Note: the PDK is modified. The flow below ran on IHP SG13G2 with a modified .lib file, in which the cells' delays, pin capacitances and power were randomly rescaled. The results are therefore not those of the original IHP SG13G2. The other PDK files (.lef, .gds, wire RC) are unchanged.

**src/rtl/ca_random_pkg.sv**
```systemverilog
// ca_random_pkg: shared FSM encoding and width-generic CA helpers (seed derivation, rule-90/150 step).
// Helpers work on CA_MAX_W-bit vectors with the live width passed in; callers cast the result back.
package ca_random_pkg;
  localparam int CA_MAX_W = 128;
  typedef enum logic [1:0] {CA_IDLE = 2'd0, CA_WARMUP = 2'd1, CA_RUN = 2'd2} ca_state_e;
  function automatic logic [CA_MAX_W-1:0] ca_wmask(input int w);
    return {CA_MAX_W{1'b1}} >> (CA_MAX_W - w);
  endfunction
  function automatic logic [CA_MAX_W-1:0] ca_rotl(input logic [CA_MAX_W-1:0] s, input int n, input int w);
    logic [CA_MAX_W-1:0] v;
    int k;
    v = s & ca_wmask(w);
    k = n % w;
    return ((v << k) | (v >> (w - k))) & ca_wmask(w);
  endfunction
  function automatic logic [CA_MAX_W-1:0] ca_derive_seed(input logic [CA_MAX_W-1:0] seed, input int c,
                                                         input int w, input logic [CA_MAX_W-1:0] dflt);
    logic [CA_MAX_W-1:0] r;
    r = ca_rotl(seed, c, w) ^ (CA_MAX_W'(c) & ca_wmask(w));
    return (r == '0) ? (dflt & ca_wmask(w)) : r;
  endfunction
  // lo/hi carry the left and right neighbour of every cell; the boundary bits are patched for wrap
  function automatic logic [CA_MAX_W-1:0] ca_step(input logic [CA_MAX_W-1:0] s, input logic [CA_MAX_W-1:0] mask,
                                                  input int w, input bit cyc);
    logic [CA_MAX_W-1:0] v, lo, hi;
    v = s & ca_wmask(w);
    lo = v << 1;
    hi = v >> 1;
    if (cyc) begin
      lo[0] = v[w-1];
      hi[w-1] = v[0];
    end
    return (lo ^ hi ^ (mask & v)) & ca_wmask(w);
  endfunction
endpackage

```
**src/rtl/ca_random_row.sv**
```systemverilog
// ca_random_row: one Width-cell hybrid rule-90/150 CA register with load, step and hold.
module ca_random_row
  import ca_random_pkg::*;
#(
  parameter int Width = 32,
  parameter logic [Width-1:0] RuleMask = Width'(32'h0000_0000),
  parameter int Cyclic = 0
) (
  input  logic             clk,
  input  logic             rst,
  input  logic             load,
  input  logic             step,
  input  logic [Width-1:0] seed_d,
  output logic [Width-1:0] state
);
  logic [Width-1:0] r_s;
  logic [Width-1:0] w_next;
  assign w_next = Width'(ca_step(CA_MAX_W'(r_s), CA_MAX_W'(RuleMask), Width, Cyclic != 0));
  always_ff @(posedge clk or negedge rst)
    if (!rst) r_s <= '0;
    else if (load) r_s <= seed_d;
    else if (step) r_s <= w_next;
  assign state = r_s;
endmodule

```
**src/rtl/cellular_automata_random_multi.sv**
```systemverilog
// cellular_automata_random_multi: Channels independent CA random generators with warm-up and valid flag.
// Define CA_RANDOM_WHITEN_EN to add a registered s ^ rot(s, Width/2) output stage (+1 cycle latency).
module cellular_automata_random_multi
  import ca_random_pkg::*;
#(
  parameter int Width = 32,
  parameter int Channels = 4,
  parameter logic [Width-1:0] RuleMask = Width'(32'h0000_0000),
  parameter int Cyclic = 0,
  parameter int WarmupSteps = 16,
  parameter logic [Width-1:0] DefaultSeed = Width'(32'h0000_0001)
) (
  input  logic                      clk,
  input  logic                      rst,
  input  logic                      ce,
  input  logic                      load,
  input  logic [Width-1:0]          seed,
  output logic                      valid,
  output logic [Channels*Width-1:0] random
);
  localparam int CntW = (WarmupSteps > 0) ? $clog2(WarmupSteps + 1) : 1;
  ca_state_e                 r_state;
  logic [CntW-1:0]           r_cnt;
  logic                      r_valid;
  logic [CntW:0]             w_cnt_nx;
  logic                      w_done;
  logic                      w_step;
  logic [Channels*Width-1:0] w_raw;
  assign w_step   = ce && !load && (r_state != CA_IDLE);
  assign w_cnt_nx = {1'b0, r_cnt} + 1'b1;
  assign w_done   = w_cnt_nx >= (CntW+1)'(WarmupSteps);
  always_ff @(posedge clk or negedge rst)
    if (!rst) begin
      r_state <= CA_IDLE;
      r_cnt   <= '0;
      r_valid <= 1'b0;
    end else if (load) begin
      r_state <= (WarmupSteps == 0) ? CA_RUN : CA_WARMUP;
      r_cnt   <= '0;
      r_valid <= (WarmupSteps == 0);
    end else if (w_step && r_state == CA_WARMUP) begin
      r_cnt   <= w_done ? CntW'(WarmupSteps) : w_cnt_nx[CntW-1:0];
      r_state <= w_done ? CA_RUN : CA_WARMUP;
      r_valid <= w_done;
    end
  for (genvar c = 0; c < Channels; c++) begin : g_ch
    logic [Width-1:0] w_seed;
    assign w_seed = Width'(ca_derive_seed(CA_MAX_W'(seed), c, Width, CA_MAX_W'(DefaultSeed)));
    ca_random_row #(.Width(Width), .RuleMask(RuleMask), .Cyclic(Cyclic)) u_row (
      .clk    (clk),
      .rst    (rst),
      .load   (load),
      .step   (w_step),
      .seed_d (w_seed),
      .state  (w_raw[c*Width +: Width])
    );
  end
`ifdef CA_RANDOM_WHITEN_EN
  logic [Channels*Width-1:0] w_white;
  logic [Channels*Width-1:0] r_white;
  logic                      r_valid_d;
  for (genvar c = 0; c < Channels; c++) begin : g_wh
    assign w_white[c*Width +: Width] = w_raw[c*Width +: Width]
                                     ^ Width'(ca_rotl(CA_MAX_W'(w_raw[c*Width +: Width]), Width/2, Width));
  end
  always_ff @(posedge clk or negedge rst)
    if (!rst) begin
      r_white   <= '0;
      r_valid_d <= 1'b0;
    end else begin
      r_white   <= w_white;
      r_valid_d <= r_valid;
    end
  assign random = r_white;
  assign valid  = r_valid_d;
`else
  assign random = w_raw;
  assign valid  = r_valid;
`endif
endmodule

```
**config.mk**
```make
export PLATFORM = ihp-sg13g2
export DESIGN_NAME = cellular_automata_random_multi
export DESIGN_NICKNAME = d
export VERILOG_FILES = /design/src/rtl/ca_random_pkg.sv /design/src/rtl/ca_random_row.sv /design/src/rtl/cellular_automata_random_multi.sv
export SDC_FILE = /design/constraint.sdc
export NUM_CORES = 1
export LEC_CHECK = 0
export BUFFER_PORTS_ARGS = -buffer_cell sg13g2_buf_2
export CAP_MARGIN = 5
export CORE_MARGIN = 17
export CORE_UTILIZATION = 50
export DETAILED_ROUTE_END_ITERATION = 10
export LIB_FILES = /design/modified/sg13g2_stdcell_typ_1p20V_25C.lib
export PLACE_DENSITY = 0.78
export SYNTH_ARGS = -nofsm -noshare
export SYNTH_HDL_FRONTEND = slang
export SYNTH_SLANG_ARGS = --single-unit
```
**constraint.sdc**
```tcl
create_clock -name clk -period 0.8 [get_ports clk]
set_input_delay 0.08 -clock clk [delete_from_list [all_inputs] [get_ports clk]]
set_output_delay 0.08 -clock clk [all_outputs]
set_load 0.02 [all_outputs]
```
**ihp-sg13g2_excerpts/config.mk**
```make
# From ihp-sg13g2/config.mk (excerpt)
# The design's config.mk overrides what is set with ?=.
export DONT_USE_CELLS += \
sg13g2_lgcp_1 \
sg13g2_sighold \
sg13g2_slgcp_1 \
sg13g2_dfrbp_2
export CORE_MARGIN ?= 17.5
export PLACE_DENSITY ?= 0.65
export MIN_ROUTING_LAYER    ?= Metal2
export MAX_ROUTING_LAYER    ?= Metal5
```
**ihp-sg13g2_excerpts/tech.lef**
```lef
# From ihp-sg13g2/lef/sg13g2_tech.lef (excerpt)
LAYER Metal1
  TYPE ROUTING ;
  DIRECTION HORIZONTAL ;
  PITCH 0.42 ;
  WIDTH 0.16 ;
END Metal1
LAYER Metal2
  TYPE ROUTING ;
  DIRECTION VERTICAL ;
  PITCH 0.48 ;
  WIDTH 0.20 ;
END Metal2
LAYER Metal3
  TYPE ROUTING ;
  DIRECTION HORIZONTAL ;
  PITCH 0.42 ;
  WIDTH 0.20 ;
END Metal3
LAYER Metal4
  TYPE ROUTING ;
  DIRECTION VERTICAL ;
  PITCH 0.48 ;
  WIDTH 0.20 ;
END Metal4
LAYER Metal5
  TYPE ROUTING ;
  DIRECTION HORIZONTAL ;
  PITCH 0.42 ;
  WIDTH 0.20 ;
END Metal5
# From ihp-sg13g2/lef/sg13g2_stdcell.lef (excerpt)
SITE CoreSite
  CLASS CORE ;
  SIZE 0.48 BY 3.78 ;
END CoreSite
```
**ihp-sg13g2_excerpts/setRC.tcl**
```tcl
# From ihp-sg13g2/setRC.tcl (excerpt)
# Resistance in kohm and capacitance in pF, per um of wire. Final timing uses extracted values instead.
set_layer_rc -layer Metal2 -resistance 2.53519E-03 -capacitance 1.69121E-04
set_layer_rc -layer Metal3 -resistance 1.54329E-03 -capacitance 1.82832E-04
set_layer_rc -layer Metal4 -resistance 6.31424E-04 -capacitance 1.66454E-04
set_layer_rc -layer Metal5 -resistance 6.84051E-04 -capacitance 8.57431E-05
set_wire_rc -signal -resistance 2.07259E-03 -capacitance 1.73072E-04
set_wire_rc -clock -resistance 2.48603E-03 -capacitance 1.44812E-04
```
**ihp-sg13g2_excerpts/modified/cells.lib**
```liberty
/* Modified .lib (not the original IHP SG13G2 values) */
/* An excerpt, not the whole library; the values are the modified ones that the flow read. Cells:
   for some kinds of gate, the type with the most instances after synthesis of run 1. Some cells of
   the worst setup path after layout of run 1 are included. Some of that path's arcs have their
   delay table, with only the index points near the path's slews and loads. Where several tables fit
   an arc's edges, the slowest sets its delay; tables that set no delay on this path are left out.
   Further tables are examples, with their first few index points only. Other cells, attributes and
   tables are omitted. */
/* /design/modified/sg13g2_stdcell_typ_1p20V_25C.lib (modified) */
library (sg13g2_stdcell_typ_1p20V_25C) {
  delay_model : table_lookup;
  capacitive_load_unit (1,pf);
  leakage_power_unit : "1pW";
  time_unit : "1ns";
  voltage_unit : "1V";
  nom_voltage : 1.2;
  power_lut_template (POWER_7x7ds1) {
    variable_1 : input_transition_time;
    variable_2 : total_output_net_capacitance;
  }
  lu_table_template (TIMING_DELAY_7x7ds1) {
    variable_1 : input_net_transition;
    variable_2 : total_output_net_capacitance;
  }
  power_lut_template (passive_POWER_7x1ds1) {
    variable_1 : input_transition_time;
  }
  cell (sg13g2_a21oi_1) {
    area : 9.072;
    cell_leakage_power : 147.675;
    pin (Y) {
      direction : "output";
      function : "!((A1*A2)+B1)";
      timing () {
        related_pin : "A1";
        timing_sense : negative_unate;
        timing_type : combinational;
        cell_rise (TIMING_DELAY_7x7ds1) {
          index_1 ("0.0186, 0.0966");
          index_2 ("0.001, 0.0234");
          values ( \
            "0.027677, 0.105435", \
            "0.0428622, 0.124586" \
          );
        }
      }
    }
    pin (A1) {
      direction : "input";
      capacitance : 0.0030742;
    }
    pin (A2) {
      direction : "input";
      capacitance : 0.00311048;
    }
    pin (B1) {
      direction : "input";
      capacitance : 0.00293586;
    }
  }
  cell (sg13g2_and2_1) {
    area : 9.072;
    cell_leakage_power : 235.313;
    pin (X) {
      direction : "output";
      function : "(A*B)";
      timing () {
        related_pin : "A";
        timing_sense : positive_unate;
        timing_type : combinational;
        cell_rise (TIMING_DELAY_7x7ds1) {
          index_1 ("0.0186, 0.0966, 0.174");
          index_2 ("0.001, 0.0234");
          values ( \
            "0.0437563, 0.0891541", \
            "0.0650016, 0.111042", \
            "0.0789433, 0.125529" \
          );
        }
      }
    }
    pin (A) {
      direction : "input";
      capacitance : 0.00340703;
    }
    pin (B) {
      direction : "input";
      capacitance : 0.0033984;
    }
  }
  cell (sg13g2_buf_2) {
    area : 9.072;
    cell_leakage_power : 294.103;
    pin (X) {
      direction : "output";
      function : "A";
    }
    pin (A) {
      direction : "input";
      capacitance : 0.00227876;
    }
  }
  cell (sg13g2_buf_4) {
    area : 14.5152;
    pin (X) {
      direction : "output";
      function : "A";
      timing () {
        related_pin : "A";
        timing_sense : positive_unate;
        timing_type : combinational;
        cell_rise (TIMING_DELAY_7x7ds1) {
          index_1 ("0.0186, 0.0966, 0.174");
          index_2 ("0.001, 0.0936");
          values ( \
            "0.0460608, 0.0952068", \
            "0.0731653, 0.12308", \
            "0.0923449, 0.143867" \
          );
        }
      }
    }
    pin (A) {
      direction : "input";
      capacitance : 0.00322087;
    }
  }
  cell (sg13g2_dfrbpq_1) {
    area : 48.9888;
    cell_leakage_power : 1036.35;
    pin (Q) {
      direction : "output";
      function : "IQ";
      timing () {
        related_pin : "CLK";
        timing_sense : non_unate;
        timing_type : rising_edge;
        cell_fall (TIMING_DELAY_7x7ds1) {
          index_1 ("0.0186, 0.0966, 0.174");
          index_2 ("0.001, 0.0234");
          values ( \
            "0.149656, 0.202844", \
            "0.186137, 0.239447", \
            "0.210662, 0.263944" \
          );
        }
      }
    }
    pin (CLK) {
      direction : "input";
      capacitance : 0.00329592;
      internal_power () {
        rise_power (passive_POWER_7x1ds1) {
          index_1 ("0.0186, 0.0966");
          values ( \
            "0.0162388, 0.0156709" \
          );
        }
      }
    }
    pin (D) {
      direction : "input";
      capacitance : 0.00168935;
    }
    pin (RESET_B) {
      direction : "input";
      capacitance : 0.00605313;
    }
    ff (IQ,IQN) {
      clear : "RESET_B'";
      clocked_on : "CLK";
      next_state : "D";
    }
  }
  cell (sg13g2_inv_1) {
    area : 5.4432;
    cell_leakage_power : 82.5342;
    pin (Y) {
      direction : "output";
      function : "!(A)";
      timing () {
        related_pin : "A";
        timing_sense : negative_unate;
        timing_type : combinational;
        cell_rise (TIMING_DELAY_7x7ds1) {
          index_1 ("0.0186, 0.0966, 0.174");
          index_2 ("0.001, 0.0234");
          values ( \
            "0.0135727, 0.056032", \
            "0.02629, 0.0840701", \
            "0.0326431, 0.10628" \
          );
        }
      }
    }
    pin (A) {
      direction : "input";
      capacitance : 0.00275275;
    }
  }
  cell (sg13g2_mux2_1) {
    area : 18.144;
    cell_leakage_power : 238.949;
    pin (X) {
      direction : "output";
      function : "(!S*A0)+(S*A1)";
      timing () {
        related_pin : "S";
        timing_sense : negative_unate;
        timing_type : combinational;
        when : "(A0 * !A1)";
        cell_fall (TIMING_DELAY_7x7ds1) {
          index_1 ("0.0186, 0.0966");
          index_2 ("0.001, 0.0234, 0.039");
          values ( \
            "0.0956388, 0.141232, 0.16616", \
            "0.118674, 0.164218, 0.18923" \
          );
        }
      }
    }
    pin (A0) {
      direction : "input";
      capacitance : 0.00264152;
    }
    pin (A1) {
      direction : "input";
      capacitance : 0.00274038;
    }
    pin (S) {
      direction : "input";
      capacitance : 0.00479779;
    }
  }
  cell (sg13g2_nand2_1) {
    area : 7.2576;
    cell_leakage_power : 86.9328;
    pin (Y) {
      direction : "output";
      function : "!(A*B)";
      timing () {
        related_pin : "A";
        timing_sense : negative_unate;
        timing_type : combinational;
        cell_rise (TIMING_DELAY_7x7ds1) {
          index_1 ("0.0186, 0.0966, 0.174");
          index_2 ("0.001, 0.0234, 0.039");
          values ( \
            "0.013858, 0.0529848, 0.0793586", \
            "0.0266604, 0.0790029, 0.106318", \
            "0.0330494, 0.0996179, 0.130195" \
          );
        }
      }
    }
    pin (A) {
      direction : "input";
      capacitance : 0.00378057;
    }
    pin (B) {
      direction : "input";
      capacitance : 0.00390134;
    }
  }
  cell (sg13g2_nor2_1) {
    area : 7.2576;
    cell_leakage_power : 126.873;
    pin (Y) {
      direction : "output";
      function : "!(A+B)";
      timing () {
        related_pin : "A";
        timing_sense : negative_unate;
        timing_type : combinational;
        cell_rise (TIMING_DELAY_7x7ds1) {
          index_1 ("0.0186, 0.0966, 0.174");
          index_2 ("0.001, 0.0234, 0.039");
          values ( \
            "0.0243298, 0.100292, 0.152364", \
            "0.0380541, 0.118343, 0.17059", \
            "0.0455114, 0.134094, 0.187007" \
          );
        }
      }
    }
    pin (A) {
      direction : "input";
      capacitance : 0.00331434;
    }
    pin (B) {
      direction : "input";
      capacitance : 0.00318178;
    }
  }
  cell (sg13g2_o21ai_1) {
    area : 9.072;
    cell_leakage_power : 197.558;
    pin (Y) {
      direction : "output";
      function : "!((A1+A2)*B1)";
      timing () {
        related_pin : "A2";
        timing_sense : negative_unate;
        timing_type : combinational;
        cell_rise (TIMING_DELAY_7x7ds1) {
          index_1 ("0.0186, 0.0966");
          index_2 ("0.001, 0.0234");
          values ( \
            "0.0415235, 0.153618", \
            "0.0624072, 0.178914" \
          );
        }
      }
      timing () {
        related_pin : "B1";
        timing_sense : negative_unate;
        timing_type : combinational;
        when : "(!A1 * A2)";
        cell_fall (TIMING_DELAY_7x7ds1) {
          index_1 ("0.0186, 0.0966, 0.174");
          index_2 ("0.001, 0.0234, 0.039");
          values ( \
            "0.0216781, 0.0890489, 0.134676", \
            "0.0364363, 0.117083, 0.163397", \
            "0.0442731, 0.141047, 0.190503" \
          );
        }
      }
      internal_power () {
        related_pin : "B1";
        rise_power (POWER_7x7ds1) {
          index_1 ("0.0186, 0.0966");
          index_2 ("0.001, 0.0234");
          values ( \
            "0.00179519, 0.00233957", \
            "0.00163261, 0.00208938" \
          );
        }
      }
    }
    pin (A1) {
      direction : "input";
      capacitance : 0.00445045;
    }
    pin (A2) {
      direction : "input";
      capacitance : 0.00440959;
    }
    pin (B1) {
      direction : "input";
      capacitance : 0.00423671;
    }
  }
  cell (sg13g2_or2_1) {
    area : 9.072;
    cell_leakage_power : 168.896;
    pin (X) {
      direction : "output";
      function : "(A+B)";
      timing () {
        related_pin : "A";
        timing_sense : positive_unate;
        timing_type : combinational;
        cell_rise (TIMING_DELAY_7x7ds1) {
          index_1 ("0.0186, 0.0966");
          index_2 ("0.001, 0.0234, 0.039");
          values ( \
            "0.055803, 0.121118, 0.164116", \
            "0.0925951, 0.158428, 0.201479" \
          );
        }
      }
    }
    pin (A) {
      direction : "input";
      capacitance : 0.00232062;
    }
    pin (B) {
      direction : "input";
      capacitance : 0.00215929;
    }
  }
  cell (sg13g2_xnor2_1) {
    area : 14.5152;
    cell_leakage_power : 239.563;
    pin (Y) {
      direction : "output";
      function : "!(A^B)";
      timing () {
        related_pin : "A";
        timing_sense : non_unate;
        timing_type : combinational;
        cell_rise (TIMING_DELAY_7x7ds1) {
          index_1 ("0.0186, 0.0966, 0.174");
          index_2 ("0.001, 0.0234, 0.039");
          values ( \
            "0.0380773, 0.13049, 0.193443", \
            "0.0573565, 0.153008, 0.216215", \
            "0.069333, 0.172457, 0.23621" \
          );
        }
      }
      internal_power () {
        related_pin : "B";
        rise_power (POWER_7x7ds1) {
          index_1 ("0.0186, 0.0966, 0.174");
          index_2 ("0.001, 0.0234");
          values ( \
            "0.00779557, 0.00776317", \
            "0.00746512, 0.00761962", \
            "0.00747059, 0.00763328" \
          );
        }
      }
    }
    pin (A) {
      direction : "input";
      capacitance : 0.00505961;
    }
    pin (B) {
      direction : "input";
      capacitance : 0.00457948;
    }
  }
}
```
The following results are with the modified .lib, not the original.
## Yosys cells after proc, flatten, opt, wreduce, memory -nomap -nowiden

Index checks and enable logic that the tools add are counted.

| cells by class | value |
|---|---|
| $add $sub $neg | 1 |
| magnitude comparators | 1 |
| eq/ne operators | 1 |
| mux-type cells | 20 |
| bitwise logic cells | 10 |
| reductions and logical operators | 11 |

Operator list:

| operator | number |
|---|---|
| $logic_not A128 Y1 | 4 |
| $mux W32 | 12 |
| $xor A32 B31 Y32 | 4 |
| $or A32 B1 Y32 | 1 |
| $or A32 B2 Y32 | 1 |
| $or A32 B3 Y32 | 1 |
| $mux W5 | 3 |
| $add A5 B1 Y6 const B | 1 |
| $ge A6 B5 Y1 const B | 1 |
| $mux W2 | 3 |
| $reduce_bool A2 Y1 | 3 |
| $logic_and A1 B1 Y1 | 3 |
| $eq A2 B1 Y1 const B | 1 |
| $mux W1 | 2 |
| $not A1 Y1 | 2 |
| $not A2 Y2 | 1 |
| $logic_not A1 Y1 | 1 |

| word-level totals | value |
|---|---|
| register bits | 136 |
| bits of input ports | 36 |
| output and inout bits | 129 |
| logic and storage cells | 51 |

## Depth between registers and ports, before layout

Gate-level depths: netlist of run 1.

| logic depth | value |
|---|---|
| word-level depth | 6 |
| gate-level depth with buffers | 7 |

## Hierarchy

From an unflattened synthesis of run 1, not the netlist that was laid out.

| second synthesis, totals | value |
|---|---|
| cell total of the unflattened synthesis | 735 |
| area, all modules | 14,938.0 µm² |

By module, submodules not included:

| module | times used | cells an instance | area each (µm²) | sequential area each (µm²) |
|---|---|---|---|---|
| ca_random_row | 4 | 171 | 3,538.1 | 1,567.6 |
| cellular_automata_random_multi | 1 | 51 | 785.6 | 293.9 |

## Worst setup path before layout of run 1

Ideal clock, no wire load.

| timing | value |
|---|---|
| path type | flip-flop to flip-flop |
| start | reg r_state[1] |
| end | reg g_ch[2].u_row.r_s[0] |
| library setup time | 115 ps |
| data arrival time | 627 ps |
| data required time | 685 ps |
| path slack | 58 ps |
| cell stages (with the launch flop) | 7 |
| path buffers | 2 |
| period minus slack after synthesis | 742 ps |
| path through | dfrbpq_1 o21ai_1 buf_4 buf_8 mux2_1 o21ai_1 o21ai_1 |

| between the ends | value |
|---|---|
| longest elaborated chain between the ends | 3 |

Ends and longest elaborated chain:

| what | RTL line | RTL |
|---|---|---|
| from (decl) | cellular_automata_random_multi.sv:22 | `ca_state_e r_state;` |
| from (signal assigned) | cellular_automata_random_multi.sv:38 | `r_state <= (WarmupSteps == 0) ? CA_RUN : CA_WARMUP;` |
| from (signal assigned) | cellular_automata_random_multi.sv:43 | `r_state <= w_done ? CA_RUN : CA_WARMUP;` |
| $reduce_bool A2 Y1 | cellular_automata_random_multi.sv:29 | `assign w_step = ce && !load && (r_state != CA_IDLE);` |
| $logic_and A1 B1 Y1 | cellular_automata_random_multi.sv:29 |  |
| $reduce_bool A2 Y1 (no source line) | - |  |
| to (signal assigned) | ca_random_row.sv:22 | `else if (step) r_s <= w_next;` |
| to (decl) | ca_random_row.sv:16 | `logic [Width-1:0] r_s;` |

No other way between the ends.
A chain may end at the register's enable or synchronous reset.

## Worst setup path after layout of run 1

| timing | value |
|---|---|
| start | reg r_state[0] |
| end | reg g_ch[2].u_row.r_s[0] |

The elaborated chain is that of the path after synthesis.

## Use of the excerpt's cells after synthesis of run 1

Instances and area:

| cell type | number | area of all instances (µm²) |
|---|---|---|
| dfrbpq_1 | 134 | 6,564.5 |
| o21ai_1 | 133 | 1,206.6 |
| nor2_1 | 126 | 914.5 |
| a21oi_1 | 125 | 1,134.0 |
| xnor2_1 | 123 | 1,785.4 |
| nand2_1 | 34 | 246.8 |
| buf_2 | 13 | 117.9 |
| buf_4 | 11 | 159.7 |
| inv_1 | 7 | 38.1 |
| mux2_1 | 5 | 90.7 |
| and2_1 | 4 | 36.3 |
| or2_1 | 3 | 27.2 |
| other types (10) | 44 | 584.2 |
| total | 762 | 12,905.8 |

## Worst setup path after layout of run 1, arc by arc

Loads are pin plus wire capacitance. Wire resistance can move a delay away from a plain table lookup.

| start of the path | value |
|---|---|
| path type | flip-flop to flip-flop |
| clock arrival at the launching flip-flop | 0.1986 ns |

Arc by arc:

| cell type | pins | transitions | wire delay to the input (ns) | slew at the input (ns) | fanout | load capacitance (pF) | arc delay (ns) | arrival at the output (ns) |
|---|---|---|---|---|---|---|---|---|
| dfrbpq_1 | CLK to Q | rise to fall | 0.0000 | 0.0152 | 2 | 0.0087 | 0.1664 | 0.3649 |
| o21ai_1 | A1 to Y | fall to rise | 0.0000 | 0.0345 | 2 | 0.0114 | 0.1033 | 0.4682 |
| buf_2 | A to X | rise to rise | 0.0001 | 0.1014 | 5 | 0.0196 | 0.0805 | 0.5488 |
| buf_4 | A to X | rise to rise | 0.0003 | 0.0339 | 8 | 0.0465 | 0.0749 | 0.6240 |
| mux2_1 | S to X | rise to fall | 0.0012 | 0.0398 | 1 | 0.0056 | 0.1113 | 0.7366 |
| o21ai_1 | A2 to Y | fall to rise | 0.0000 | 0.0292 | 1 | 0.0092 | 0.0857 | 0.8223 |
| o21ai_1 | B1 to Y | rise to fall | 0.0001 | 0.0874 | 1 | 0.0042 | 0.0459 | 0.8684 |

| at the end point | value |
|---|---|
| data arrival time | 0.8684 ns |
| data required time | 0.8844 ns |
| path slack | 0.0160 ns |

The following results are with the modified .lib, not the original.
==> results.md, run 1 <==
* Worst setup SP type: flop
* DR iter-0 viols at 364
* Core Util, Final at 64.9%
* RSZ-0062 raised after global routing: true
* Total gr overflow at 0
* Routed WL at between 20 and 30 mm
* Slowest library cell on the worst path: dfrbpq_1
* Sink Count at about 130
* Largest net degree at the start of global routing at 17
* WL/cell at about 28 um
* Sequential element share of the synthesized area at 50.9%
* Peak VDD IR at about 0.010 V
* P&R area growth vs syn at 28.0%
* CP required at 0.88 ns
* Least-Margin Pin Slew at approximately 0.17 ns
* Die Ht at 195 um
* CORE AREA at about 25000 sq um
* Die footprint at 37900 sq um
* Hold depth at 3
* Crit path cell chain: o21ai_1, buf_2, buf_4, mux2_1, o21ai_1, o21ai_1
* Tap cell count at 0
* Synth top area cells: dfrbpq_1 (51%), xnor2_1 (14%), o21ai_1 (9.3%), a21oi_1 (8.8%), nor2_1 (7.1%)
* Via count at 6397
* GRT Overall Usage at 10.4%
* DRC errors left at 0
* Period Utilization, post-route at 98.0%
* DR pass1 iterations at 4
* Port buffer count at 164
* Worst-Skew Late Latency at 0.23 ns
* # setup viols final at 0
* CTS tree: built
* Critical Path Max Stage Delay at 0.17 ns
* # IOs at 165
* Max-cap violations at 0
* Most used cell along the critical path: o21ai_1
* Starting Density at 50.7%
* Cell count after synthesis at 762
* WP data arrival at 0.87 ns
* DP Wirelength at 22.6 mm
* Crit Path Class: reg2reg
* Routed vias/inst at 6.01
* Leakage at about 1300 nW
* Worst setup path start: r_state[0]$_DFFE_PN0P_
* H-Tree Level Count at 5
* Cells after DPL at approximately 990
* Netlist cell types at 22
* Detail Route Antenna Nets at 0
* Min-delay src: seed[20]
* Post-Syn Area at 12900 sq um
* Filler Cell Count at 1259
* FF+latch area at 6560 sq um
* Rows at between 40 and 50
* Hold Slack at 0.0323 ns
* Clock slew at reported path FFs at 0.02 ns
* Warnings, synthesis at 1
* Routability congestion estimate at 0.568
* First-pass GRT wire length at 46.0 mm
* Yosys reg bits at 134
* Fmax at 1280 MHz
* Min Tclk post-route at 0.784 ns
* Final nets at 1096
* Die width at 195 um
* Max Root-Sink Buffers at 3
* CTS Root Cell: buf_8
* Relative slew slack at 93.3%
* Slew Viols, Final at 0
* Diodes inserted at 0
* Number of buffers created by CTS at just under 50
* Synth top area share at 50.9%
* Vias in the first global route at 6563
* Status: finished with violations
* PwrDens at 1680 nW/um^2
* Post-synth top cells: dfrbpq_1 (134), o21ai_1 (133), nor2_1 (126)
* Worst-path maximum fanout at 8
* Most used flip-flop cell after synthesis: dfrbpq_1
* Syn Area/Cell at 16.9 sq um
* Final Non-Filler Cells at 1064
* Final Hold Fails at 0
* Multi-input gate area at about 5700 sq um
* Max-fanout violation count at 1
* FF-to-FF path depth at 6
* Worst hold path type: in2reg
* Syn nets at 798
* Initial antenna violation count at 0
* Reg2reg start: r_state[0]$_DFFE_PN0P_
* Clk_skew at around 0.029 ns
* Leading area contributor after synthesis: dfrbpq_1
* Failing checks: max-fanout violations
* Share of layout cells above drive strength 1 at 23.9%
* Count leader, synth: dfrbpq_1
* Critical Path Sink Type: flop
* Total negative setup slack at 0 ns
-- metrics by stage --
step / worst slack [ns] / cell area [sq um] / power, W
floorplan: 0.0579 / 12900 / 0.0173
detailed placement: -0.00726 / 14600 / 0.0186
CTS: -0.000785 / 16200 / 0.0278
global route: -0.0111 / 16500 / 0.0286
global placement: 0.00897 / 14600 / 0.0185
finish: 0.0159 / 16500 / 0.0278
-- cell type report --
| type | count | area share [%] |
|---|---|---|
| sequential | 134 | 39.7 |
| inverter | 7 | 0.231 |
| clock buffer | 55 | 9.64 |
| multi-input combinational | 573 | 34.2 |
| timing repair buffer | 295 | 16.1 |
-- layout by cell type, fill, tap and decap left out --
| cell | n |
|---|---|
| nand4_1 | 2 |
| a21o_1 | 1 |
| buf_4 | 11 |
| nor2_1 | 126 |
| nand3b_1 | 3 |
| buf_2 | 194 |
| and2_1 | 4 |
| nor4_1 | 6 |
| inv_1 | 7 |
| nand2b_1 | 3 |
| xnor2_1 | 123 |
| buf_16 | 16 |
| a21oi_1 | 125 |
| mux2_1 | 5 |
| dfrbpq_1 | 134 |
| o21ai_1 | 133 |
| or2_1 | 3 |
| buf_1 | 81 |
| nor3_1 | 3 |
| buf_8 | 33 |
| nor2b_1 | 1 |
| or3_1 | 1 |
| dlygate4sd3_1 | 15 |
| nand2_1 | 34 |
-- power by group --
group / total, W / internal [W] / switching, W
logic: 0.00331 / 0.00147 / 0.00184
clock network: 0.00915 / 0.00666 / 0.00249
registers: 0.0153 / 0.0146 / 0.000686
total: 0.0278 / 0.0228 / 0.00501
-- what timing repair did --
| item | CTS | global route |
|---|---|---|
| setup buffers | 0 | 3 |
| hold endpoints to repair | 2 | 40 |
| pin swaps | 0 | 1 |
| hold buffers | 1 | 14 |
| resized for setup | 4 | 9 |
| endpoints found under the setup margin | 13 | 33 |
-- critical path, delay by kind of cell, from the launching register on --
kind	cells	cell delay (ns)
flops	1	0.17
mux	1	0.11
compound gates	3	0.24
buf+inv	2	0.15
-- flip-flops by register name (all words and copies together), names as in the netlist --
register,count
r_state,2
r_cnt,4
g_ch.u_row.state,128
-- cell families (layout without fill, tap and decap cells) --
family	Yosys count	in the layout	synth area share (%)
AOI/OAI and AO/OA	259	259	18.2
xor gates and xnor gates	123	123	13.8
buffers and inverters	55	357	5.31
DFF	134	134	50.9
muxes	5	5	0.703
and+or+nand+nor	186	186	11.1
-- layer usage --
layer	GRT usage [%]	wire (um)	vias to the layer above
Metal1	-	-	3286
Metal2	25.5	15500	2944
Metal3	16.7	13200	167
Metal4	0.314	1040	0
Metal5	0	0	-
-- final timing paths --
| kind | to | slack (ns) |
|---|---|---|
| setup / recovery | g_ch[2].u_row.state[0]$_DFFE_PN0P_ | 0.02 |
| hold / removal | g_ch[1].u_row.state[21]$_DFFE_PN0P_ | 0.03 |
| setup reg to reg | g_ch[2].u_row.state[0]$_DFFE_PN0P_ | 0.02 |
| hold reg to reg | r_cnt[3]$_DFFE_PN0P_ | 0.27 |
| max in group asynchronous | g_ch[2].u_row.state[27]$_DFFE_PN0P_ | 0.41 |
| min in group asynchronous | g_ch[3].u_row.state[10]$_DFFE_PN0P_ | 0.06 |
Note: power is estimated with default switching activity, not from simulation.
==> run 2, diff against run 1 <==
--- a/config.mk
+++ b/config.mk
@@ -7,11 +7,12 @@
 export LEC_CHECK = 0
 export BUFFER_PORTS_ARGS = -buffer_cell sg13g2_buf_2
 export CAP_MARGIN = 5
-export CORE_MARGIN = 17
-export CORE_UTILIZATION = 50
+export CORE_MARGIN = 20
+export CORE_UTILIZATION = 52
 export DETAILED_ROUTE_END_ITERATION = 10
 export LIB_FILES = /design/modified/sg13g2_stdcell_typ_1p20V_25C.lib
-export PLACE_DENSITY = 0.78
+export PLACE_DENSITY = 0.79
 export SYNTH_ARGS = -nofsm -noshare
 export SYNTH_HDL_FRONTEND = slang
+export SYNTH_HIERARCHICAL = 1
 export SYNTH_SLANG_ARGS = --single-unit
The following results are with the modified .lib, not the original.
==> run 2 against run 1 <==
The run still ends with max-fanout violations unresolved. Cell count fell by 2.5%. Largest power group unchanged. Critical path type unchanged. Sequential cell count unchanged. Global-route usage shrank 0.80 points. Power is 2.4% higher. Area after synthesis grew 16%.
==> results.md, run 2 <==
* # setup viols final at 0
* Syn nets at 771
* Vias in the first global route at 6440
* CTS Root Cell: buf_8
* Final nets at 1068
* Worst setup SP type: flop
* Via count at roughly 6200
* Status: finished with violations
* Warnings, synthesis at 7
* # IOs at 165
* P&R area growth vs syn at 18.8%
* Flop pwr share at 54.3%
* Worst-Skew Late Latency at 0.21 ns
* Power Internal at 0.0232 W
* Comb pwr share at 13.3%
* Worst hold path type: in2reg
* Clk_skew at ~0.0028 ns
* R2r setup slk at about 0.029 ns
* Cell count after synthesis at 735
* Leading area contributor after synthesis: dfrbpq_1
* Post-synth top cells: dfrbpq_1 (134), a21oi_1 (129), xnor2_1 (124)
* PwrDens at 1600 nW/um^2
* Die Ht at about 210 um
* Initial antenna violation count at 0
* Relative slew slack at between 90 and 100%
* Critical Path Sink Type: flop
* Largest register FFs at 128
* Post-Syn Area at 14900 sq um
* DP Wirelength at about 24 mm
* Clk network pwr share at 32.4%
* Starting Density at 53.2%
* Routed WL at 31.8 mm
* H-Tree Level Count at 5
* Period Utilization, post-route at slightly below 100%
* Min Tclk post-route at just under 0.8 ns
* Routed vias/inst at 6.01
* Max-fanout violation count at 1
* RSZ-0062 raised after global routing: false
* Cells after DPL at about 1000
* Max Root-Sink Buffers at 3
* Syn Area/Cell at roughly 20 sq um
* DRC errors left at 0
* Number of buffers created by CTS at 49
* Slew Viols, Final at 0
* WP data arrival at 0.85 ns
* Detail Route Antenna Nets at 0
* Count leader, synth: dfrbpq_1
* Core Util, Final at 63.2%
* Routability congestion estimate at 0.570
* Leakage at 1460 nW
* Sequential element share of the synthesized area at 43.9%
* First-pass GRT wire length at 47.8 mm
* Die width at 209 um
* WL/cell at 30.7 um
* CORE AREA at around 28000 sq um
* Total gr overflow at 0
* CTS tree: built
* Synth top area cells: dfrbpq_1 (44%), mux2_1 (15%), xnor2_1 (12%), a21oi_1 (7.8%), nor2_2 (7.7%)
* Most frequent cells in the layout: buf_2 (203), dfrbpq_1 (133), a21oi_1 (129)
* Net Sw Frac at a little under a fifth
* Clock slew at reported path FFs at 0.02 ns
* Tap cell count at 0
* Worst-path maximum fanout at 6
* Least-Margin Pin Slew at 0.173 ns
* Synth top area share at 43.9%
* Die footprint at 43900 sq um
* Fmax at 1300 MHz
* Final Hold Fails at 0
* Share of layout cells above drive strength 1 at 36.5%
* P_sw at approximately 0.0052 W
* Port buffer count at 164
* Final Non-Filler Cells at 1037
* Crit Path Class: reg2reg
* Sink Count at 134
* Netlist cell types at 21
* CP required at 0.88 ns
* Failing checks: max-fanout violations
* Diodes inserted at 0
* DR iter-0 viols at around 330
* Peak VDD IR at around 0.015 V
* Largest net degree at the start of global routing at 17
* GRT Overall Usage at 9.59%
* Max-cap violations at 0
* Most used flip-flop cell after synthesis: dfrbpq_1
* Rows at 44
* Commonest non-fill, non-tap cell in the layout: buf_2
* Yosys reg bits at approximately 130
* DR pass1 iterations at 4
==> run 2: cell types whose count changed after synthesis, moves of 12 or more <==
cell | previous run | this run
buf_1 | 12 | 0
buf_16 | 0 | 16
buf_2 | 13 | 0
buf_8 | 12 | 24
mux2_1 | 5 | 120
nand2_1 | 34 | 9
nor2_1 | 126 | 24
nor2_2 | 0 | 105
o21ai_1 | 133 | 9
==> run 2: timing repair <==
action                     CTS  global route
setup endpoints to repair   71            86
setup buffers                3             1
hold endpoints to repair     2             0
resized for setup            9             8
hold buffers                 2             0
pin swaps                    1             0
==> run 2: area by class of cell <==
class / count / area [sq um]
Fill cell: 1365 / 10400
Multi-Input combinational cell: 550 / 6990
Sequential cell: 134 / 6570
Timing Repair Buffer: 290 / 2550
Clock buffer: 56 / 1600
Inverter: 7 / 38.1
==> run 2: per-layer routing <==
layer,part of all wire (%),vias to the layer above,track usage (%),wire length [um]
Metal5,0.12,-,0,38
Metal2,51,2886,23.1,16300
Metal3,47,127,15.9,14800
Metal4,2.1,11,0.141,684
Metal1,-,3209,-,-
==> run 2: kinds of logic after synthesis <==
logic type / synth area share [%]
AO/OA/AOI/OAI: 8.72
XOR/XNOR: 12.0
flip-flops: 43.9
multiplexers: 14.6
AND/OR/NAND/NOR: 11.4
buffers and inverters: 9.29
==> run 2: worst max-delay path: stages (launching register included) <==
cell and delay (ns):
dfrbpq_1 0.17, nor2_1 0.03, nor3_2 0.05, buf_1 0.05, buf_2 0.07, buf_2 0.07, buf_2 0.06, a21oi_1 0.05
o21ai_1 0.09
==> run 2: final timing paths <==
check / from / end / cells past startpoint
setup / recovery: r_state[0]$_DFFE_PN0P_ / g_ch[3].u_row/state[31]$_DFFE_PN0P_ / 8
min in group asynchronous: rst / g_ch[2].u_row/state[9]$_DFFE_PN0P_ / 2
hold / removal: seed[31] / g_ch[0].u_row/state[31]$_DFFE_PN0P_ / 3
max in group asynchronous: rst / g_ch[0].u_row/state[30]$_DFFE_PN0P_ / 3
hold reg to reg: r_cnt[2]$_DFFE_PN0P_ / r_cnt[2]$_DFFE_PN0P_ / 2
setup reg to reg: r_state[0]$_DFFE_PN0P_ / g_ch[3].u_row/state[31]$_DFFE_PN0P_ / 8
==> run 2: power by group through the flow <==
stage          clock network [W]  registers (W)  logic [W]
6_report                 0.00922         0.0155    0.00379
5_1_grt                  0.00960         0.0156    0.00412
4_1_cts                  0.00925         0.0155    0.00381
3_5_place_dp                   0         0.0155    0.00376
3_3_place_gp                   0         0.0155    0.00367
2_1_floorplan                  0         0.0158    0.00221
==> run 2: stage by stage <==
stage | worst slack, ns | total power (W) | instance area, sq um | hold slack (ns) | setup TNS (ns)
final | 0.0292 | 0.0285 | 17700 | 0.0215 | 0
after global routing | 0.00158 | 0.0293 | 17700 | 0.0169 | 0
after CTS | 0.00257 | 0.0285 | 17700 | 0.0155 | 0
after detailed placement | -0.0244 | 0.0193 | 16000 | 0.220 | -0.192
after global placement | 0.0158 | 0.0192 | 16000 | 0.218 | 0
after floorplan | 0.0156 | 0.0180 | 14900 | 0.124 | 0
==> run 3, diff against run 2 <==
--- a/config.mk
+++ b/config.mk
@@ -5,13 +5,14 @@
 export SDC_FILE = /design/constraint.sdc
 export NUM_CORES = 1
 export LEC_CHECK = 0
+export ABC_AREA = 1
 export BUFFER_PORTS_ARGS = -buffer_cell sg13g2_buf_2
 export CAP_MARGIN = 5
 export CORE_MARGIN = 20
-export CORE_UTILIZATION = 52
+export CORE_UTILIZATION = 51
 export DETAILED_ROUTE_END_ITERATION = 10
 export LIB_FILES = /design/modified/sg13g2_stdcell_typ_1p20V_25C.lib
-export PLACE_DENSITY = 0.79
+export PLACE_DENSITY = 0.78
 export SYNTH_ARGS = -nofsm -noshare
 export SYNTH_HDL_FRONTEND = slang
 export SYNTH_HIERARCHICAL = 1
The following results are with the modified .lib, not the original.
==> run 3 against run 2 <==
The flow still finishes with violations (max-fanout violations). Critical path depth shrank 1. Worst setup slack improved by 0.0060 ns. Die area up 0.34%. Clock power about the same. Sequential power hardly changed. Sequential cell count did not move. Combinational power down 13%. First-iteration DRC count up 45%. Global-route usage increased by 1.6 points. Register-to-register slack about the same. Clock skew up 0.0017 ns. Critical endpoint is now g_ch[2].u_row/state[19]$_DFFE_PN0P_. Largest power group unchanged.
==> results.md, run 3 <==
* Status: finished with violations
* Failing checks: max-fanout violations
* CORE AREA at 28200 sq um
* H-Tree Level Count at 5
* Vias in the first global route at 7886
* Warnings, synthesis at 7
* First-pass GRT wire length at 56.8 mm
* Metal4 wire length at between 1 and 1.5 mm
* Peak VDD IR at 0.0257 V
* Worst-path maximum fanout at 8
* Commonest non-fill, non-tap cell in the layout: nand2_1
* Crit Path Class: reg2reg
* Port buffer count at 164
* Number of buffers created by CTS at 49
* Max-fanout violation count at 1
* Clk_skew at roughly 0.0045 ns
* Netlist cell types at 20
* Clock slew at reported path FFs at around 0.02 ns
* R2r setup slk at 0.04 ns
* Sequential element share of the synthesized area at between 40 and 50%
* Wl on Metal2 at 18.8 mm
* WP data arrival at 0.87 ns
* Post-layout instance area at between 15000 and 20000 sq um
* Metal3 wire len at between 15 and 20 mm
* Post-synth top cells: nand2_1 (278), inv_1 (139), dfrbpq_1 (134)
* Tap cell count at 0
* Hold Slack at roughly 0.032 ns
* Detail Route Antenna Nets at 0
* Worst-Skew Late Latency at 0.22 ns
* Fmax at between 1000 and 1500 MHz
* Largest net degree at the start of global routing at 17
* DR pass1 iterations at 4
* Post-Syn Area at 14700 sq um
* Leading area contributor after synthesis: dfrbpq_1
* DRC errors left at 0
* Final nets at 1447
* Share of layout cells above drive strength 1 at ~20%
* Via count at 8182
* Period Utilization, post-route at 95.6%
* Min Tclk post-route at 0.765 ns
* Worst setup SP type: flop
* Count leader, synth: nand2_1
* Diodes inserted at 0
* Routability congestion estimate at 0.566
* Die width at roughly 210 um
* # IOs at 165
* Die Ht at between 200 and 250 um
* Cell count after synthesis at 1133
* DR iter-0 viols at roughly 480
* Max-cap violations at 0
* CP required at ~0.90 ns
* Top Metal Used: Metal5
* Relative slew slack at 92.2%
* Synth top area share at 44.6%
* PwrDens at 1560 nW/um^2
* Largest register FFs at ~130
* Die footprint at approximately 44000 sq um
* Routed vias/inst at 5.78
* Initial antenna violation count at 0
* P&R area growth vs syn at 22.4%
* CTS tree: built
* DP Wirelength at around 28 mm
* Critical Path Sink Type: flop
* GRT Overall Usage at 11.2%
* Area after DPL at 16400 sq um
* Most frequent cells in the layout: nand2_1 (278), buf_2 (192), inv_1 (139)
* Slew Viols, Final at 0
* Total gr overflow at 0
* Leakage at around 1400 nW
* Least-Margin Pin Slew at approximately 0.2 ns
* Starting Density at approximately 52%
* Syn nets at between 1000 and 1500
* Rows at 44
* Worst hold path type: in2reg
* Most used flip-flop cell after synthesis: dfrbpq_1
* Max Root-Sink Buffers at 3
* Yosys reg bits at about 130
* Routed WL at approximately 37 mm
* WL/cell at 26.3 um
* CTS Root Cell: buf_8
* Sink Count at 134
* Syn Area/Cell at approximately 13 sq um
* Final Hold Fails at 0
* # setup viols final at 0
* Synth top area cells: dfrbpq_1 (45%), nand2_1 (14%), nand3_1 (8.0%), a21oi_1 (7.8%), nor2b_1 (7.5%)
[run 3: changes by cell type in the layout (fill, tap and decap cells not counted), sizes merged, moves of 3 or more]
cell,before,now
a21o,4,1
nor4,7,0
xnor2,124,0
buf,344,322
nand4,3,0
a21oi,129,126
o21ai,9,0
nand2,9,280
nor2,129,150
nor2b,8,121
nand3,1,129
inv,7,141
mux2,120,0
[run 3: metrics by stage]
| stage | util, % | setup slack (ns) | total power [W] | TNS, ns | cells |
|---|---|---|---|---|---|
| 6_report | 63.9 | 0.0352 | 0.0280 | 0 | 1415 |
| 5_1_grt | 63.9 | -0.0149 | 0.0288 | -0.0651 | 1415 |
| 3_5_place_dp | 58.0 | 0.0109 | 0.0189 | 0 | 1354 |
| 3_3_place_gp | 58.0 | 0.0252 | 0.0188 | 0 | 1354 |
| 2_1_floorplan | - | 0.0467 | 0.0174 | 0 | 1133 |
| 4_1_cts | 63.7 | 0.00252 | 0.0280 | 0 | 1409 |
[run 3: layout make-up]
class | instances | area [sq um]
Sequential cell | 134 | 6560
Timing Repair Buffer | 267 | 2290
Multi-Input combinational cell | 818 | 6790
Clock buffer | 55 | 1590
Inverter | 141 | 771
Fill cell | 1511 | 10200
[run 3: cells by family (layout without fill, tap and decap cells)]
| group | after synthesis | after routing | share of synthesized area [%] |
|---|---|---|---|
| AOI/OAI and AO/OA | 128 | 128 | 7.93 |
| buffers and inverters | 181 | 463 | 9.29 |
| DFF | 134 | 134 | 44.6 |
| and+or+nand+nor | 690 | 690 | 38.2 |
[run 3: path summary, 6_finish.rpt]
check,start,to,depth (start not counted)
worst max register to register,r_state[0]$_DFFE_PN0P_,g_ch[2].u_row/state[19]$_DFFE_PN0P_,7
max in group asynchronous,rst,g_ch[1].u_row/state[25]$_DFFE_PN0P_,3
worst min-delay path,seed[31],g_ch[0].u_row/state[31]$_DFFE_PN0P_,3
worst min register to register,r_cnt[1]$_DFFE_PN0P_,r_cnt[1]$_DFFE_PN0P_,2
min in group asynchronous,rst,g_ch[0].u_row/state[11]$_DFFE_PN0P_,2
worst max-delay path,r_state[0]$_DFFE_PN0P_,g_ch[2].u_row/state[19]$_DFFE_PN0P_,7
[run 3: repair_timing]
action / in CTS / in global routing
endpoints found under the setup margin: 0 / 66
resized for setup: 0 / 4
endpoints found under the hold margin: 0 / 0
setup buffers: 0 / 6
hold buffers: 0 / 0
[run 3: worst max-delay path, cell delays in order (launching register included)]
cell and delay, ns:
dfrbpq_1 0.17, nor2_1 0.03, nor3_2 0.10, inv_1 0.05
nor2_2 0.11, buf_2 0.11, nand3_1 0.06, nand2_1 0.02
[run 3: power breakdown]
part	internal (W)	switching [W]	total [W]
Combinational	0.00135	0.00193	0.00329
Sequential	0.0147	0.000837	0.0155
Clock	0.00667	0.00253	0.00920
Total	0.0227	0.00530	0.0280
[run 3: layer usage]
layer	GRT usage, %	up-vias
Metal5	0	-
Metal4	0	2
Metal3	18.1	223
Metal2	27.6	3739
Metal1	-	4218
